==> config.mk <==
export PLATFORM = ihp-sg13g2
export DESIGN_NAME = button_conditioner_flat
export DESIGN_NICKNAME = d
export VERILOG_FILES = /design/src/rtl/button_conditioner_if.sv /design/src/rtl/button_conditioner.sv /design/src/flat_wrapper.sv
export SDC_FILE = /design/constraint.sdc
export NUM_CORES = 1
export LEC_CHECK = 0
export ABC_CLOCK_PERIOD_IN_PS = 1250
export BUFFER_PORTS_ARGS = -buffer_cell sg13g2_buf_4
export CAP_MARGIN = 20
export CORE_AREA = 18 18 137 140
export CTS_CLUSTER_SIZE = 6
export DETAILED_ROUTE_END_ITERATION = 10
export DIE_AREA = 0 0 155 158
export GPL_TIMING_DRIVEN = 0
export PLACE_DENSITY = 0.82
export SYNTH_ARGS = -nofsm -noshare
export SYNTH_HDL_FRONTEND = slang
export SYNTH_SLANG_ARGS = --single-unit
==> constraint.sdc <==
create_clock -name Clk -period 1.25 [get_ports Clk]
set_input_delay 0.0625 -clock Clk [delete_from_list [all_inputs] [get_ports Clk]]
set_output_delay 0.0625 -clock Clk [all_outputs]
set_load 0.01 [all_outputs]
==> src/rtl/button_conditioner_if.sv <==
// Button bundle between the raw push-button pins and the game core.
// The master side drives the raw buttons; the slave side (the conditioner)
// returns one-cycle qualified press pulses.
interface button_conditioner_if;

    logic Start;
    logic Stop;
    logic BestScore;
    logic StartP;
    logic StopP;
    logic BestP;

    modport master (
        output Start,
        output Stop,
        output BestScore,
        input  StartP,
        input  StopP,
        input  BestP
    );

    modport slave (
        input  Start,
        input  Stop,
        input  BestScore,
        output StartP,
        output StopP,
        output BestP
    );

endinterface

==> src/rtl/button_conditioner.sv <==
// Three identical, independent push-button conditioners. Each raw button is
// brought into the Clk domain with a two-flop synchronizer and then qualified
// by a four-state debounce FSM that emits a single registered pulse per
// qualified press. Channel 0 is Start, channel 1 is Stop, channel 2 is BestScore.
module button_conditioner #(
    parameter int DB_CYCLES = 500000,
    parameter int CNT_W     = 20
) (
    input  logic                 Clk,
    input  logic                 Reset,
    button_conditioner_if.slave  btn
);

    localparam int NUM_CH = 3;
    localparam logic [CNT_W-1:0] DB_MAX   = CNT_W'(DB_CYCLES);
    localparam logic [CNT_W-1:0] CNT_ZERO = '0;
    localparam logic [CNT_W-1:0] CNT_ONE  = CNT_W'(1);

    // REL_CHK is the reset state so that a button held through reset is
    // first recognised as HELD instead of being mistaken for a fresh press.
    typedef enum logic [1:0] {
        IDLE      = 2'd0,
        PRESS_CHK = 2'd1,
        HELD      = 2'd2,
        REL_CHK   = 2'd3
    } chanState_t;

    logic [NUM_CH-1:0] rawIn;
    logic [NUM_CH-1:0] syncStage1;
    logic [NUM_CH-1:0] syncStage2;
    logic [NUM_CH-1:0] pulseOut;

    assign rawIn = {btn.BestScore, btn.Stop, btn.Start};

    // Two-flop synchronizer for all raw buttons; only the second stage is
    // ever looked at by the channel FSMs.
    always_ff @(posedge Clk) begin
        if (Reset) begin
            syncStage1 <= '0;
            syncStage2 <= '0;
        end else begin
            syncStage1 <= rawIn;
            syncStage2 <= syncStage1;
        end
    end

    for (genvar ch = 0; ch < NUM_CH; ch++) begin : gChannel

        chanState_t        stateReg;
        chanState_t        stateNext;
        logic [CNT_W-1:0]  countReg;
        logic [CNT_W-1:0]  countNext;
        logic              pulseReg;
        logic              pulseNext;
        logic              level;

        assign level        = syncStage2[ch];
        assign pulseOut[ch] = pulseReg;

        // State, qualification counter and pulse register; reset parks the
        // channel in REL_CHK with a cleared count and no pulse, which also
        // suppresses any pulse that would have been issued on this edge.
        always_ff @(posedge Clk) begin
            if (Reset) begin
                stateReg <= REL_CHK;
                countReg <= CNT_ZERO;
                pulseReg <= 1'b0;
            end else begin
                stateReg <= stateNext;
                countReg <= countNext;
                pulseReg <= pulseNext;
            end
        end

        // Debounce decision: a level must persist for DB_CYCLES checks before
        // a press is accepted or a release re-arms the channel; the counter
        // stops at DB_MAX because reaching it always leaves the check state.
        always_comb begin
            stateNext = stateReg;
            countNext = countReg;
            pulseNext = 1'b0;
            case (stateReg)
                IDLE: begin
                    if (level) begin
                        stateNext = PRESS_CHK;
                        countNext = CNT_ONE;
                    end
                end
                PRESS_CHK: begin
                    if (!level) begin
                        stateNext = IDLE;
                        countNext = CNT_ZERO;
                    end else if (countReg < DB_MAX) begin
                        countNext = countReg + 1'b1;
                    end else begin
                        stateNext = HELD;
                        countNext = CNT_ZERO;
                        pulseNext = 1'b1;
                    end
                end
                HELD: begin
                    if (!level) begin
                        stateNext = REL_CHK;
                        countNext = CNT_ONE;
                    end
                end
                REL_CHK: begin
                    if (level) begin
                        stateNext = HELD;
                        countNext = CNT_ZERO;
                    end else if (countReg < DB_MAX) begin
                        countNext = countReg + 1'b1;
                    end else begin
                        stateNext = IDLE;
                        countNext = CNT_ZERO;
                    end
                end
                default: begin
                    stateNext = REL_CHK;
                    countNext = CNT_ZERO;
                end
            endcase
        end

    end : gChannel

    assign btn.StartP = pulseOut[0];
    assign btn.StopP  = pulseOut[1];
    assign btn.BestP  = pulseOut[2];

endmodule

==> src/flat_wrapper.sv <==
// flat-port wrapper written by rule: the top's interface ports become plain ports
module button_conditioner_flat 
#(
    parameter int DB_CYCLES = 500000,
    parameter int CNT_W     = 20
)
  (Clk, Reset, btn_Start, btn_Stop, btn_BestScore, btn_StartP, btn_StopP, btn_BestP);
  button_conditioner_if btn_i ();
  input  logic Clk;
  input  logic Reset;
  input wire logic [$bits(btn_i.Start)-1:0] btn_Start;
  input wire logic [$bits(btn_i.Stop)-1:0] btn_Stop;
  input wire logic [$bits(btn_i.BestScore)-1:0] btn_BestScore;
  output wire logic [$bits(btn_i.StartP)-1:0] btn_StartP;
  output wire logic [$bits(btn_i.StopP)-1:0] btn_StopP;
  output wire logic [$bits(btn_i.BestP)-1:0] btn_BestP;
  assign btn_i.Start = btn_Start;
  assign btn_i.Stop = btn_Stop;
  assign btn_i.BestScore = btn_BestScore;
  assign btn_StartP = btn_i.StartP;
  assign btn_StopP = btn_i.StopP;
  assign btn_BestP = btn_i.BestP;
  button_conditioner #(.DB_CYCLES(DB_CYCLES), .CNT_W(CNT_W)) u_core (.Clk(Clk), .Reset(Reset), .btn(btn_i));
endmodule
==> results.py, run 1 <==
metrics = {
    "outcome": {
        "outcome": "finished with violations",
        "violations": "max-fanout violations, negative setup slack",
    },
    "sta": {
        "rsz0062_at_grt": "yes",
        "fin_crit_ns": 1.25,
        "setup_ws_ns": -0.00330,
        "drv_fanout": 1,
        "max_freq_mhz": 798,
        "drv_slew": 0,
        "hold_violations": 0,
        "slew_headroom_pct": 88.0,
        "fin_skew_ns": 0.00597,
        "period_share_pct": 100,
        "whs_ns": 0.0465,
        "finalSetupViolCount": 2,
        "tightest_slew_ns": 0.300,
    },
    "floorplanning": {
        "initial_core_util_pct": 52.8,
        "boundaryPins": 8,
        "die-width_um": 155,
        "taps": 0,
        "die_h_um": 158,
        "die-area_mm2": 0.0245,
        "core-area_mm2": 0.0143,
        "num_rows": 32,
    },
    "critical_path": {
        "critical_path.max_stage_delay_ns": 0.24,
        "crit_fanout": 5,
        "cp_slowest_cell": "dfrbpq_1",
        "required_ns": 1.46,
        "endpoint_kind": "flop",
        "cp.arrival_ns": 1.46,
        "crit_chain": "nand4_1, buf_2, nor4_2, buf_2, nand4_1, xor2_1, a21oi_1",
        "critPathKind": "flop to flop",
        "worst_setup_path_start_kind": "flop",
    },
    "route": {
        "wl_um": 15800,
        "viasPerCell": 6.34,
        "dr.first_iter.drc_count": 424,
        "dr.pass1.iters": 5,
        "drc_errors": 0,
        "via_count": 4353,
        "wire_per_inst_um": 23.0,
        "drt.antenna.violating_nets": 0,
    },
    "power": {
        "comb_power_share_pct": 5.3,
        "pwr-share-seq_pct": 63.0,
        "internal_power_mw": 4.28,
        "p_sw_share_pct": 16.7,
        "vdd_drop_max_v": 0.00894,
        "power.leakage_nw": 355,
        "clkPwrFrac_pct": 31.7,
        "power_switching_mw": 0.859,
        "power.density_mw_per_mm2": 520,
    },
    "cts": {
        "clock_latency_ns": 0.34,
        "cts.sinks": 72,
        "cts.clk_slew.worst_paths_ns": 0.03,
        "tritoncts": "done",
        "cts_buffer_depth": 2,
        "cts_buffers": 17,
        "htree_levels": 4,
        "cts_root_buf": "buf_4",
    },
    "place": {
        "place.gp.congestion": 0.457,
        "io_buffers": 7,
        "dp_cells": 609,
        "dp_hpwl_um": 9500,
    },
    "synthesis": {
        "synthCells": 508,
        "synth_area_leaders": "dfrbpq_1 (47%), nand3_1 (9.2%), nand4_1 (6.3%)",
        "ys_types": 34,
        "synth_top_area_share_pct": 46.6,
        "ys_ff_latch": 72,
        "ys_seq_area_share_pct": 46.6,
        "post-synth-top-area-cell": "dfrbpq_1",
        "netlist_area_mm2": 0.00757,
        "yosysWarnings": 1,
        "avgSynthCellArea_um2": 14.9,
    },
    "grt": {
        "grt_max_degree": 17,
        "grt_pass1_vias": 3855,
        "antenna_found_initial": 0,
        "grt_pass1_wl_um": 22700,
        "grt_usage_pct": 7.98,
        "grt_overflow": 0,
    },
    "layout": {
        "fillers": 615,
        "multiInputGateArea_mm2": 0.00359,
        "drive_above_1_share_pct": 17.5,
        "fin_nets": 686,
        "diodes": 0,
        "final_cells": 687,
        "syn2layout_area_growth_pct": 30.5,
        "regArea_mm2": 0.00356,
    },
    "job": {
        "drv_cap": 0,
    },
    "hold_path": {
        "hold_path.class": "input pin to flop",
    },
}
==> sequential cells by signal, summed over array words and instances, names as in the netlist <==
register / cells
u_core.btn.BestP: 1
u_core.btn.StartP: 1
u_core.btn.StopP: 1
u_core.gChannel.countReg: 57
u_core.gChannel.stateReg: 6
u_core.syncStage1: 3
u_core.syncStage2: 3
==> cells in the mapped netlist, drive strengths merged <==
cell,n
dfrbpq,72
nand3,77
tiehi,1
nor2b,6
nand3b,4
nand4,44
or3,4
a21o,2
inv,41
nor4,11
and4,4
or2,4
o21ai,19
nor3,16
xor2,12
a22oi,16
and3,4
buf,36
nand2b,2
a221oi,3
and2,12
nand2,42
a21oi,12
xnor2,10
nor2,54
==> cells by family (layout without fill, tap and decap cells) <==
logic type | Yosys count | after routing | synth area share (%)
DFF | 72 | 72 | 46.6
other | 1 | 72 | 0.0959
and+or+nand+nor | 284 | 284 | 34.6
xor gates and xnor gates | 22 | 22 | 4.22
buffers and inverters | 77 | 185 | 7.60
AOI/OAI and AO/OA | 52 | 52 | 6.92
==> per-layer routing <==
metal | routed length, µm | part of all wire (%) | vias to the layer above | track usage [%]
Metal5 | 11 | 0.070 | - | 0
Metal4 | 1520 | 9.7 | 2 | 0.366
Metal3 | 5790 | 37 | 297 | 11.0
Metal2 | 8450 | 54 | 1938 | 22.1
Metal1 | - | - | 2116 | -
==> stage by stage <==
stage          setup WS [ns]  power [mW]   TNS, ns  util [%]  area (µm²)
2_1_floorplan         0.0807        3.41         0         -        8080
3_3_place_gp          -0.101        3.45     -1.31      57.1        8180
3_5_place_dp          -0.304        3.47     -9.61      58.2        8350
4_1_cts              -0.0292        5.12    -0.182      64.0        9180
5_1_grt              -0.0768        5.30     -1.25      68.9        9870
6_report            -0.00330        5.14  -0.00380      68.9        9870
==> cell usage in the layout, fill, tap and decap left out, drive strengths merged <==
cell / instances
xor2: 12
nand2: 42
o21ai: 19
or2: 4
and4: 4
tiehi: 72
inv: 49
a21o: 2
nor2: 54
a221oi: 3
a21oi: 12
and2: 12
nor3: 16
dfrbpq: 72
nand4: 44
nand3b: 4
or3: 4
nand2b: 2
xnor2: 10
buf: 132
and3: 4
nor2b: 6
nand3: 77
nor4: 11
a22oi: 16
dlygate4sd3: 4
==> final cells by class <==
| cell class | instances | area share [%] |
|---|---|---|
| clock buffers | 17 | 3.97 |
| multi-input cells | 358 | 36.4 |
| plain buffers | 30 | 4.56 |
| repair buffers | 89 | 11.0 |
| flip-flops and latches | 72 | 36.0 |
| inverters | 41 | 2.30 |
| clock inverters | 8 | 0.441 |
| tie cells | 72 | 5.29 |
==> worst max-delay path, delay by kind of cell, from the launching register on <==
family	cells	cell delay, ns
simple gates	3	0.40
buf+inv	2	0.28
flops	1	0.24
xor+xnor	1	0.13
compound gates	1	0.07
==> timing repair <==
action / 4_1_cts / 5_1_grt
hold endpoints to repair: 4 / 0
setup endpoints to repair: 56 / 54
hold buffers: 4 / 0
pin swaps: 9 / 31
gates resized for setup: 50 / 60
setup buffers: 17 / 40
==> final timing paths <==
kind / start / end / cells after the start / slack, ns
hold / removal: Reset / u_core.gChannel[2].stateReg[1] / 3 / 0.05
setup reg to reg: u_core.gChannel[1].countReg[3] / u_core.gChannel[1].countReg[16] / 7 / -0.003
hold reg to reg: u_core.syncStage1[2] / u_core.syncStage2[2] / 1 / 0.26
setup / recovery: u_core.gChannel[1].countReg[3] / u_core.gChannel[1].countReg[16] / 7 / -0.003
==> power by group through the flow <==
stage / clock network [mW] / logic (mW) / registers (mW)
after floorplan: 0 / 0.171 / 3.24
after global placement: 0 / 0.206 / 3.25
after detailed placement: 0 / 0.224 / 3.25
after CTS: 1.65 / 0.247 / 3.22
after global routing: 1.76 / 0.300 / 3.24
final: 1.63 / 0.271 / 3.24
Power figures use the tool's default switching activity.
==> run 2: changes to the inputs <==
Settings changed: CORE_AREA 18 18 137 140 to 18 18 171 113, DIE_AREA 0 0 155 158 to 0 0 189 131.
==> run 2 against run 1 <==
The run still ends with max-fanout violations, negative setup slack unresolved. Die area is 1.1% higher. Highest routed layer unchanged. Clock power is 69% higher. Global-route usage increased by 0.28 points. Critical path depth shrank 1. Largest cell class unchanged. Setup slack worse by 0.039 ns. Sequential share of layout area fell by 1.0 points. Design area increased by 3.3%.
==> results.py, run 2 (synthesized netlist as in run 1, its figures left out) <==
metrics = {
    "floorplanning": {
        "die-width_um": 189,
        "num_rows": 24,
        "core-area_mm2": 0.0138,
        "die-area_mm2": 0.0248,
        "taps": 0,
        "boundaryPins": 8,
        "initial_core_util_pct": 54.7,
        "die_h_um": 131,
    },
    "power": {
        "vdd_drop_max_v": 0.00462,
        "power.leakage_nw": 309,
        "power.density_mw_per_mm2": 615,
        "total_power_mw": 6.27,
    },
    "place": {
        "dp_cells": 609,
        "dp_hpwl_um": 10200,
        "place.gp.congestion": 0.453,
        "io_buffers": 7,
    },
    "layout": {
        "layout_commonest_cell": "nand3_1",
        "diodes": 0,
        "largest_reg_flops": 57,
        "reg_top3": "u_core.gChannel.countReg: 57 flops, u_core.gChannel.stateReg: 6 flops",
        "fin_nets": 683,
        "final_cells": 684,
        "fin_util_pct": 73.6,
        "drive_above_1_share_pct": 19.0,
        "final_cell_mix": "nand3_1 (77), tiehi (72), buf_1 (54)",
        "registers.top_by_ff_count": "u_core.gChannel.countReg",
        "syn2layout_area_growth_pct": 34.7,
    },
    "critical_path": {
        "cp_slowest_cell": "dfrbpq_1",
        "critical_path.max_stage_delay_ns": 0.23,
        "worst_setup_path_start_kind": "flop",
        "required_ns": 1.40,
        "crit_chain": "xnor2_1, nor3_2, buf_1, buf_2, nand3_1, a22oi_1",
        "cp.arrival_ns": 1.44,
        "critPathKind": "flop to flop",
        "endpoint_kind": "flop",
        "crit_fanout": 8,
    },
    "route": {
        "via_count": 4296,
        "dr.first_iter.drc_count": 346,
        "routed-wl-metal4_um": 1250,
        "wl_metal2_um": 8390,
        "wl_um": 16400,
        "top_layer_used": "Metal5",
        "drt.antenna.violating_nets": 0,
        "wl_metal3_um": 6680,
        "viasPerCell": 6.28,
        "drc_errors": 0,
        "wire_per_inst_um": 23.9,
        "dr.pass1.iters": 5,
    },
    "cts": {
        "clock_latency_ns": 0.30,
        "cts_buffer_depth": 2,
        "cts.sinks": 72,
        "tritoncts": "done",
        "cts.clk_slew.worst_paths_ns": 0.03,
        "cts_buffers": 17,
        "cts_root_buf": "buf_8",
        "htree_levels": 4,
    },
    "sta": {
        "tightest_slew_ns": 0.333,
        "period_share_pct": 103,
        "setup_ws_ns": -0.0422,
        "max_freq_mhz": 774,
        "slew_headroom_pct": 86.7,
        "rsz0062_at_grt": "yes",
        "fin_skew_ns": 0.0103,
        "fin_crit_ns": 1.29,
        "whs_ns": 0.0436,
        "drv_fanout": 1,
        "drv_slew": 0,
        "finalSetupViolCount": 7,
        "hold_violations": 0,
    },
    "grt": {
        "grt_overflow": 0,
        "grt_usage_pct": 8.27,
        "antenna_found_initial": 0,
        "grt_pass1_vias": 3994,
        "grt_pass1_wl_um": 24200,
        "grt_max_degree": 17,
    },
    "job": {
        "drv_cap": 0,
    },
    "outcome": {
        "violations": "max-fanout violations, negative setup slack",
        "outcome": "finished with violations",
    },
    "hold_path": {
        "hold_path.class": "input pin to flop",
    },
}
[run 2: metrics by stage]
step	setup slack, ns	TNS [ns]	cell area (µm²)
2_1_floorplan	0.0807	0	8080
4_1_cts	0.00490	0	9650
3_5_place_dp	-0.336	-11.38	8350
6_report	-0.0422	-0.151	10200
5_1_grt	-0.164	-1.26	10200
3_3_place_gp	-0.115	-1.87	8180
[run 2: cell type report]
| type | count | area, µm² |
|---|---|---|
| timing repair buffer | 86 | 1050 |
| clock buffer | 17 | 749 |
| clock inverter | 8 | 43.5 |
| buffer | 30 | 443 |
| sequential | 72 | 3570 |
| tie | 72 | 523 |
| inverter | 41 | 227 |
| multi-input combinational | 358 | 3590 |
| fill | 584 | 3650 |
[run 2: worst max-delay path, delay by kind of cell (launching register included)]
family | cells | cell delay [ns]
buf+inv | 2 | 0.31
xor+xnor | 1 | 0.22
flops | 1 | 0.23
compound gates | 1 | 0.11
simple gates | 2 | 0.29
[run 2: path summary, 6_finish.rpt]
| check | startpoint | end | slack (ns) | cells after the start |
|---|---|---|---|---|
| setup / recovery | u_core.gChannel[1].stateReg[1] | u_core.gChannel[1].countReg[14] | -0.04 | 6 |
| hold / removal | Reset | u_core.btn.BestP | 0.04 | 3 |
| setup reg to reg | u_core.gChannel[1].stateReg[1] | u_core.gChannel[1].countReg[14] | -0.04 | 6 |
| hold reg to reg | u_core.syncStage1[0] | u_core.syncStage2[0] | 0.26 | 1 |
[run 2: timing repair]
| item | in CTS | in global routing |
|---|---|---|
| endpoints found under the hold margin | 3 | 0 |
| gates resized for setup | 65 | 57 |
| setup endpoints to repair | 60 | 54 |
| pin swaps | 15 | 38 |
| setup buffers | 20 | 36 |
| hold buffers | 3 | 0 |
[run 2: where the power goes]
group | internal, mW | total [mW] | switching (mW)
Clock | 1.93 | 2.75 | 0.817
Combinational | 0.108 | 0.283 | 0.175
Sequential | 3.20 | 3.24 | 0.0452
Total | 5.24 | 6.27 | 1.04
[run 2: routing by layer]
layer | GRT usage, % | vias to the layer above
Metal4 | 0.236 | 7
Metal1 | - | 2113
Metal5 | 0 | -
Metal2 | 21.2 | 1942
Metal3 | 12.7 | 234
==> run 3: changes to the inputs <==
Settings changed: ABC_CLOCK_PERIOD_IN_PS 1250 to 1180, PLACE_DENSITY 0.82 to 0.85.
Clock period 1.25 ns to 1.18 ns, I/O delays scaled along.
==> run 3 against run 2 <==
The flow still finishes with violations (max-fanout violations, negative setup slack). Sequential share of layout area shrank 1.3 points. Sequential cell count stayed put. Die area unchanged. Clock power increased by 6%. Worst hold slack gained 0.011 ns. Via count increased by 6.0%. Total power increased by 6.2%. Global-route usage grew 1.1 points. Clock skew fell by 0.0049 ns. Design area grew 4.0%. Largest cell class unchanged. Largest power group unchanged.
==> results.py, run 3 (synthesized netlist as in run 1, its figures left out) <==
metrics = {
    "outcome": {
        "outcome": "finished with violations",
        "violations": "max-fanout violations, negative setup slack",
    },
    "sta": {
        "hold_violations": 0,
        "whs_ns": 0.0547,
        "setup_tns_ns": -1.27,
        "drv_fanout": 1,
        "fin_crit_ns": 1.27,
        "drv_slew": 0,
        "setup_ws_ns": -0.0922,
        "fin_skew_ns": 0.00537,
        "period_share_pct": 108,
        "finalSetupViolCount": 35,
        "rsz0062_at_grt": "yes",
        "max_freq_mhz": 786,
        "tightest_slew_ns": 0.361,
        "slew_headroom_pct": 85.6,
    },
    "power": {
        "comb_power_share_pct": 4.8,
        "power.leakage_nw": 298,
        "p_sw_share_pct": 16.7,
        "pwr-share-seq_pct": 51.6,
        "vdd_drop_max_v": 0.0249,
        "internal_power_mw": 5.55,
        "power_switching_mw": 1.11,
        "power.density_mw_per_mm2": 628,
        "clkPwrFrac_pct": 43.6,
    },
    "route": {
        "dr.pass1.iters": 4,
        "dr.first_iter.drc_count": 321,
        "routed-wl-metal4_um": 1700,
        "drc_errors": 0,
        "wl_metal2_um": 9250,
        "via_count": 4555,
        "viasPerCell": 6.40,
        "wire_per_inst_um": 25.9,
        "wl_metal3_um": 7470,
        "drt.antenna.violating_nets": 0,
        "wl_um": 18400,
    },
    "grt": {
        "antenna_found_initial": 0,
        "grt_overflow": 0,
        "grt_max_degree": 17,
        "grt_pass1_wl_um": 26800,
        "grt_usage_pct": 9.38,
        "grt_pass1_vias": 4167,
    },
    "place": {
        "place.gp.congestion": 0.459,
        "place_area_mm2": 0.00835,
        "dp_hpwl_um": 10800,
        "io_buffers": 7,
        "dp_cells": 609,
    },
    "layout": {
        "reg_top3": "u_core.gChannel.countReg: 57 flops, u_core.gChannel.stateReg: 6 flops",
        "syn2layout_area_growth_pct": 40.2,
        "drive_above_1_share_pct": 20.8,
        "final_cell_mix": "buf_1 (78), nand3_1 (77), tiehi (72)",
        "fin_nets": 711,
        "diodes": 0,
        "registers.top_by_ff_count": "u_core.gChannel.countReg",
        "fin_area_mm2": 0.0106,
        "largest_reg_flops": 57,
        "final_cells": 712,
        "layout_commonest_cell": "buf_1",
    },
    "floorplanning": {
        "num_rows": 24,
        "boundaryPins": 8,
        "core-area_mm2": 0.0138,
        "die_h_um": 131,
        "die-area_mm2": 0.0248,
        "initial_core_util_pct": 54.7,
        "taps": 0,
        "die-width_um": 189,
    },
    "critical_path": {
        "crit_chain": "nor4_2, nand2_2, o21ai_1, buf_4, buf_8, buf_16, nand4_1, a22oi_1",
        "critPathKind": "flop to flop",
        "cp_slowest_cell": "nor4_2",
        "crit_fanout": 8,
        "critical_path.max_stage_delay_ns": 0.21,
        "crit_family": "simple AND/OR/NAND/NOR gates",
        "cp.arrival_ns": 1.42,
        "path_buf_inv": 3,
        "required_ns": 1.33,
        "worst_setup_path_start_kind": "flop",
        "endpoint_kind": "flop",
    },
    "cts": {
        "cts.clk_slew.worst_paths_ns": 0.03,
        "tritoncts": "done",
        "clock_latency_ns": 0.30,
        "cts_buffers": 17,
        "cts_buffer_depth": 2,
        "cts.sinks": 72,
        "htree_levels": 4,
        "cts_root_buf": "buf_8",
    },
    "job": {
        "drv_cap": 0,
    },
    "hold_path": {
        "hold_path.class": "input pin to flop",
    },
}
run 3: cell count changes in the layout (fill, tap and decap cells not counted), sizes merged:
| cell | delta |
|---|---|
| buf | +28 |
run 3: path summary, 6_finish.rpt:
check | start | to | slack [ns] | cells after the start
hold reg to reg | u_core.syncStage1[2] | u_core.syncStage2[2] | 0.26 | 1
setup / recovery | u_core.gChannel[1].countReg[12] | u_core.gChannel[1].countReg[14] | -0.09 | 8
hold / removal | Reset | u_core.btn.BestP | 0.05 | 3
setup reg to reg | u_core.gChannel[1].countReg[12] | u_core.gChannel[1].countReg[14] | -0.09 | 8
run 3: power by group through the flow:
stage / combinational [mW] / clock, mW / sequential, mW
2_1_floorplan: 0.181 / 0 / 3.43
3_3_place_gp: 0.221 / 0 / 3.44
3_5_place_dp: 0.247 / 0 / 3.44
4_1_cts: 0.264 / 2.94 / 3.43
5_1_grt: 0.347 / 3.04 / 3.44
6_report: 0.321 / 2.91 / 3.44
run 3: area by class of cell:
class	instances	area (µm²)
multi-input cells	358	3630
flip-flops and latches	72	3570
fillers	533	3240
repair buffers	119	1430
clock buffers	17	749
tie cells	72	523
plain buffers	25	421
inverters	41	230
clock inverters	8	43.5
run 3: stage by stage:
stage	total power [mW]	setup WS [ns]	utilization [%]
6_report	6.66	-0.0922	76.6
5_1_grt	6.83	-0.177	76.6
4_1_cts	6.64	-0.0113	71.7
3_5_place_dp	3.69	-0.437	60.3
3_3_place_gp	3.66	-0.204	59.1
2_1_floorplan	3.61	0.0107	-
run 3: per-layer routing:
metal	part of all wire, %	global-route usage, %	up-vias
Metal1	-	-	2165
Metal2	50	23.4	2105
Metal3	40	14.5	283
Metal4	9.2	0.798	2
Metal5	0.10	0	-
run 3: what timing repair did:
action | CTS | global route
pin swaps | 19 | 64
endpoints found under the setup margin | 61 | 59
hold endpoints to repair | 3 | 0
resized for setup | 91 | 60
hold buffers | 3 | 0
setup buffers | 43 | 49
run 3: tightest hold or removal path: cells and delay by family:
kind	cells	cell delay [ns]
and+or+nand+nor	1	0.07
buffers and inverters	2	0.18
